$ cat src/rtl/pipe_pkg.sv
// pipe_pkg: shared stage-boundary widths, ID/EX control field offsets and stage-register FSM encodings
package pipe_pkg;
  localparam int IDEX_CTRL_W = 11;
  localparam int IDEX_DATA_W = 84;
  localparam int IFID_CTRL_W = 1;
  localparam int IFID_DATA_W = 64;
  localparam int EXMEM_CTRL_W = 4;
  localparam int EXMEM_DATA_W = 69;
  localparam int MEMWB_CTRL_W = 2;
  localparam int MEMWB_DATA_W = 69;
  localparam int IDEX_ALUOP_LSB = 0;
  localparam int IDEX_ALUOP_MSB = 2;
  localparam int IDEX_REGWRITE = 3;
  localparam int IDEX_MEMTOREG = 4;
  localparam int IDEX_MEM_WEN = 5;
  localparam int IDEX_MEM_REN = 6;
  localparam int IDEX_REGDST = 7;
  localparam int IDEX_ALUSRC = 8;
  localparam int IDEX_SHIFT = 9;
  localparam int IDEX_PC_JUMP = 10;
  localparam logic [1:0] ST_EMPTY = 2'd0;
  localparam logic [1:0] ST_ONE = 2'd1;
  localparam logic [1:0] ST_TWO = 2'd2;
endpackage

$ cat src/rtl/pipe_entry.sv
// pipe_entry: one valid+ctrl+data slot; clearing drops valid and zeroes ctrl but keeps data
module pipe_entry #(
  parameter int CTRL_W = 11,
  parameter int DATA_W = 84
) (
  input  logic              clock,
  input  logic              reset,
  input  logic              ld,
  input  logic              clr,
  input  logic [CTRL_W-1:0] d_ctrl,
  input  logic [DATA_W-1:0] d_data,
  output logic              valid,
  output logic [CTRL_W-1:0] ctrl,
  output logic [DATA_W-1:0] data
);
  always_ff @(posedge clock or negedge reset)
    if (!reset) begin
      valid <= 1'b0;
      ctrl <= '0;
      data <= '0;
    end else if (ld) begin
      valid <= 1'b1;
      ctrl <= d_ctrl;
      data <= d_data;
    end else if (clr) begin
      valid <= 1'b0;
      ctrl <= '0;
    end
endmodule

$ cat src/rtl/pipe_stage_reg.sv
// pipe_stage_reg: generic pipeline register with valid/ready, flush, bubbles and optional two-entry skid
module pipe_stage_reg import pipe_pkg::*; #(
  parameter int DATA_W = IDEX_DATA_W,
  parameter int CTRL_W = IDEX_CTRL_W,
  parameter bit SKID = 1'b1
) (
  input  logic              clock,
  input  logic              reset,
  input  logic              flush,
  input  logic              in_valid,
  output logic              in_ready,
  input  logic [CTRL_W-1:0] in_ctrl,
  input  logic [DATA_W-1:0] in_data,
  output logic              out_valid,
  input  logic              out_ready,
  output logic [CTRL_W-1:0] out_ctrl,
  output logic [DATA_W-1:0] out_data,
  output logic [1:0]        occupancy
);
  logic [1:0] state_q, state_d;
  logic rdy_q, accept, pop, head_ld, head_clr, skid_ld, skid_clr, skid_valid;
  logic [CTRL_W-1:0] skid_ctrl, head_ctrl_d;
  logic [DATA_W-1:0] skid_data, head_data_d;
  assign in_ready = !flush & (SKID ? rdy_q : (!out_valid | out_ready));
  assign accept = in_valid & in_ready;
  assign pop = out_valid & out_ready;
  assign occupancy = state_q;
  // With SKID=0 an accept in ONE always coincides with a pop, so TWO is unreachable
  always_comb begin
    head_ld = !flush & ((state_q == ST_TWO) ? pop : accept & ((state_q == ST_EMPTY) | pop));
    head_clr = flush | (pop & !head_ld);
    skid_ld = !flush & (state_q == ST_ONE) & accept & !pop;
    skid_clr = flush | ((state_q == ST_TWO) & pop);
    head_ctrl_d = skid_valid ? skid_ctrl : in_ctrl;
    head_data_d = skid_valid ? skid_data : in_data;
    state_d = flush ? ST_EMPTY :
              (state_q == ST_EMPTY) ? (accept ? ST_ONE : ST_EMPTY) :
              (state_q == ST_ONE) ? (skid_ld ? ST_TWO : (pop & !accept) ? ST_EMPTY : ST_ONE) :
              (pop ? ST_ONE : ST_TWO);
  end
  always_ff @(posedge clock or negedge reset)
    if (!reset) begin
      state_q <= ST_EMPTY;
      rdy_q <= 1'b1;
    end else begin
      state_q <= state_d;
      rdy_q <= state_d != ST_TWO;
    end
  pipe_entry #(.CTRL_W(CTRL_W), .DATA_W(DATA_W)) u_head (
    .clock(clock), .reset(reset), .ld(head_ld), .clr(head_clr),
    .d_ctrl(head_ctrl_d), .d_data(head_data_d),
    .valid(out_valid), .ctrl(out_ctrl), .data(out_data)
  );
  if (SKID) begin : g_skid
    pipe_entry #(.CTRL_W(CTRL_W), .DATA_W(DATA_W)) u_skid (
      .clock(clock), .reset(reset), .ld(skid_ld), .clr(skid_clr),
      .d_ctrl(in_ctrl), .d_data(in_data),
      .valid(skid_valid), .ctrl(skid_ctrl), .data(skid_data)
    );
  end else begin : g_noskid
    assign skid_valid = 1'b0;
    assign skid_ctrl = '0;
    assign skid_data = '0;
  end
endmodule
$ cat config.mk
export PLATFORM = ihp-sg13g2
export DESIGN_NAME = pipe_stage_reg
export DESIGN_NICKNAME = d
export VERILOG_FILES = /design/src/rtl/pipe_pkg.sv /design/src/rtl/pipe_entry.sv /design/src/rtl/pipe_stage_reg.sv
export SDC_FILE = /design/constraint.sdc
export NUM_CORES = 1
export LEC_CHECK = 0
export BUFFER_PORTS_ARGS = -buffer_cell sg13g2_buf_2
export CAP_MARGIN = 20
export CORE_ASPECT_RATIO = 0.5
export CORE_MARGIN = 25
export CORE_UTILIZATION = 44
export CTS_BUF_LIST = sg13g2_buf_8
export DETAILED_ROUTE_END_ITERATION = 16
export PLACE_DENSITY_LB_ADDON = 0.12
export SLEW_MARGIN = 20
export SYNTH_ARGS = -nofsm -noshare
export SYNTH_HDL_FRONTEND = slang
export SYNTH_SLANG_ARGS = --single-unit
$ cat constraint.sdc
create_clock -name clock -period 1.3 [get_ports clock]
set_clock_uncertainty 0.2 [all_clocks]
set_input_delay 0.26 -clock clock [delete_from_list [all_inputs] [get_ports clock]]
set_output_delay 0.26 -clock clock [all_outputs]
set_load 0.05 [all_outputs]
==> summary.txt <==
Timing
  • Fin Setup TNS: -0.0204 ns
  • Slew @ Worst Pin: 0.220 ns
  • Min Clock Period, post-route: 1.31 ns
  • Slew Viols, Final: 0
  • Fin. Hold Viols: 0
  • Min setup slack post-route: -0.00835 ns
  • Final setup viols: 6
  • Rel. slew slack: between 90% and 100%
  • RSZ-0062 raised after global routing: yes
  • Max-fanout violation count: 1
  • Min Hold Slack: 0.0362 ns
  • Max Freq: 764 MHz
  • Tcrit/Tclk final: 101%

Global routing
  • GRT Metal2 Usage: 18.2%
  • GRT overflow: 0
  • Initial antenna violation count: 0
  • Grt peak-use layer: Metal2
  • Global-route wire length before repair: 46700 µm
  • GRT Metal4 Usage: 0%
  • GRT Metal3 Usage: 10.1%
  • Via count of the first global-routing pass: 6457
  • Largest net degree at the start of global routing: 17
  • GR Util All Layers: 6.84%

Die
  • Chip width: roughly 320 µm
  • Num ports: between 150 and 200
  • Core area: 35300 µm²
  • Tapcell count: 0
  • Die Y: around 180 µm
  • Rows: 35
  • Die area: 58400 µm²
  • Starting Density: 44.6%

Worst setup path
  • Internal reg-to-reg setup slack: -0.008 ns
  • Worst setup EP type: flop
  • Worst EP required: approximately 1.3 ns
  • CP max stage delay: approximately 0.20 ns
  • Crit path DAT: 1.29 ns
  • R2r startpoint: occupancy[1]
  • Critical-path top delay cell: dfrbpq_2
  • Reg2reg end: g_skid.u_skid.data[46]
  • CP startpoint: occupancy[1]
  • Crit Path Category: reg2reg
  • Critical Path Sink: g_skid.u_skid.data[46]
  • Worst-path maximum fanout: 8
  • Worst path cell trace: buf_8, a21oi_2, nand4_1, buf_8, buf_16, buf_2, mux2_1
  • Cell mode on critical path: buf_8
  • Cell count of the worst reg-to-reg path: 7
  • CP startpoint kind: flop

Clock network
  • H-tree depth: 5
  • CTS tree: done
  • Reg clk slew, reported paths: 0.03 ns
  • Clock Latency Late Sink: 0.30 ns
  • Clock sinks: slightly below 200
  • CTS Buf Count: 49
  • Clock Path Buffers: 3
  • CTS root buf: buf_8

Power
  • Static Leak: 1060 nW
  • Clk pwr share: 22.5%
  • Switching part of the total power: about 22%
  • Seq pwr share: 56.7%
  • Total Power: 19.6 mW
  • PwrDens: between 800 and 900 nW/µm²
  • Logic gate share of total power: 20.8%
  • Switching power: 4.40 mW
  • Worst vdd ir: roughly 8.9 mV
  • Int Pwr: 15.2 mW

Final layout
  • Layout Cells excl Fill: between 1000 and 1500
  • Most frequent cells in the layout: 263 x mux2_1, 220 x buf_2, 192 x dfrbpq_1, 96 x dlygate4sd3_1, 81 x buf_8
  • Most common cell after layout, fill and taps aside: mux2_1
  • Final nets: approximately 1100
  • Final instance area: approximately 22000 µm²
  • Share of layout cells above drive strength 1: 33.4%
  • Area Overhead vs Synth: 39.0%
  • # diodes: 0

Flow run
  • Max-capacitance violation count: 0

Logic synthesis
  • Syn_nets: a little under 700
  • Syn avg cell area: 27.0 µm²
  • Synth Warn #: 1
  • Prevailing post-synth register cell: dfrbpq_1
  • Synthesized cell area: 15800 µm²
  • Yosys cell types: 21
  • Mapped Cells: 583
  • Yosys reg bits: 195
  • Seq/Total Area, Yosys: 60.6%

Place
  • Gpl congestion: about 0.52
  • DP HPWL: between 20000 and 25000 µm
  • Placed cells: 861
  • I/O Buffers: about 200
  • Placement Cell Area: 18700 µm²

Routing
  • Drt first pass iters: 4
  • Routed vias: 5710
  • DRC errors left: 0
  • Via density: 5.62
  • Routed WL: 30800 µm
  • Wire length per cell: 30.4 µm
  • DRT iter0 DRCs: roughly 170
  • Antenna viol nets, final: 0

Hold path
  • Hold Crit Class: in2async

Outcome
  • Failing checks: max-fanout violations, negative setup slack
  • Outcome: finished, violations left
power groups by stage:
stage	Clock (mW)	Combinational [mW]	Sequential (mW)
global route	4.74	4.32	11.3
CTS	4.50	4.10	11.1
finish	4.40	4.07	11.1
detailed placement	0	3.91	11.2
global placement	0	3.87	11.1
floorplan	0	1.34	12.3
kinds of logic after synthesis:
| logic type | count (synthesis) | synth area share [%] |
|---|---|---|
| flops | 195 | 60.6 |
| compound gates | 31 | 1.84 |
| buf+inv | 48 | 4.70 |
| simple gates | 46 | 2.53 |
| mux | 263 | 30.3 |
cells in the mapped netlist, types with 5 or more instances:
library cell | n | area share [%]
mux2_1 | 263 | 30
buf_16 | 5 | 1.4
o21ai_1 | 23 | 1.3
buf_1 | 9 | 0.41
buf_4 | 9 | 0.83
inv_1 | 11 | 0.38
dfrbpq_1 | 195 | 61
and2_1 | 13 | 0.75
buf_8 | 9 | 1.3
nand3_1 | 11 | 0.63
buf_2 | 5 | 0.29
nand2_1 | 13 | 0.60
a21oi_1 | 6 | 0.35
per-stage QoR:
step | utilization, % | setup WS (ns)
2_1_floorplan | - | -0.131
3_3_place_gp | 52.9 | -0.0964
3_5_place_dp | 52.9 | -0.108
4_1_cts | 60.8 | -0.0195
5_1_grt | 62.0 | -0.0710
6_report | 62.0 | -0.00835
area by class of cell:
type / count / area (µm²)
Fill cell: 1631 / 13400
Sequential cell: 195 / 9560
Timing Repair Buffer: 418 / 5630
Multi-Input combinational cell: 340 / 5480
Clock buffer: 49 / 1160
Inverter: 11 / 59.9
Clock inverter: 3 / 16.3
sequential cells by signal, indices dropped and copies added (netlist names):
name                 cells
g_skid.u_skid.ctrl      11
g_skid.u_skid.data      84
g_skid.u_skid.valid      1
occupancy                2
rdy_q                    1
u_head.ctrl             11
u_head.data             84
u_head.valid             1
timing repair:
action                                 CTS  global route
setup endpoints to repair              131           168
hold buffers                            96             0
setup buffers                            1             6
endpoints found under the hold margin   96             0
resized for setup                       10            28
pin swaps                                1             3
critical path, delay by kind of cell (launching register included):
kind | cells | cell delay [ns]
simple gates | 1 | 0.17
mux | 1 | 0.13
buf+inv | 4 | 0.43
flops | 1 | 0.20
compound gates | 1 | 0.05
per-layer routing:
layer | part of all wire, % | vias up | wire length, µm
Metal1 | - | 3103 | -
Metal2 | 60 | 2581 | 18600
Metal3 | 39 | 26 | 12000
Metal4 | 0.68 | 0 | 209
Metal5 | 0 | - | 0
worst min-delay path by stage:
| stage | startpoint | to | slack, ns |
|---|---|---|---|
| detailed placement | g_skid.u_skid.ctrl[0] | g_skid.u_skid.ctrl[0] | 0.08 |
| global route | reset | u_head.data[30] | 0.02 |
| floorplan | g_skid.u_skid.ctrl[1] | g_skid.u_skid.ctrl[1] | 0.07 |
| global placement | g_skid.u_skid.ctrl[10] | g_skid.u_skid.ctrl[10] | 0.08 |
| finish | reset | u_head.data[30] | 0.04 |
| CTS | reset | u_head.data[30] | 0.02 |
(Power assumes the default switching activity.)
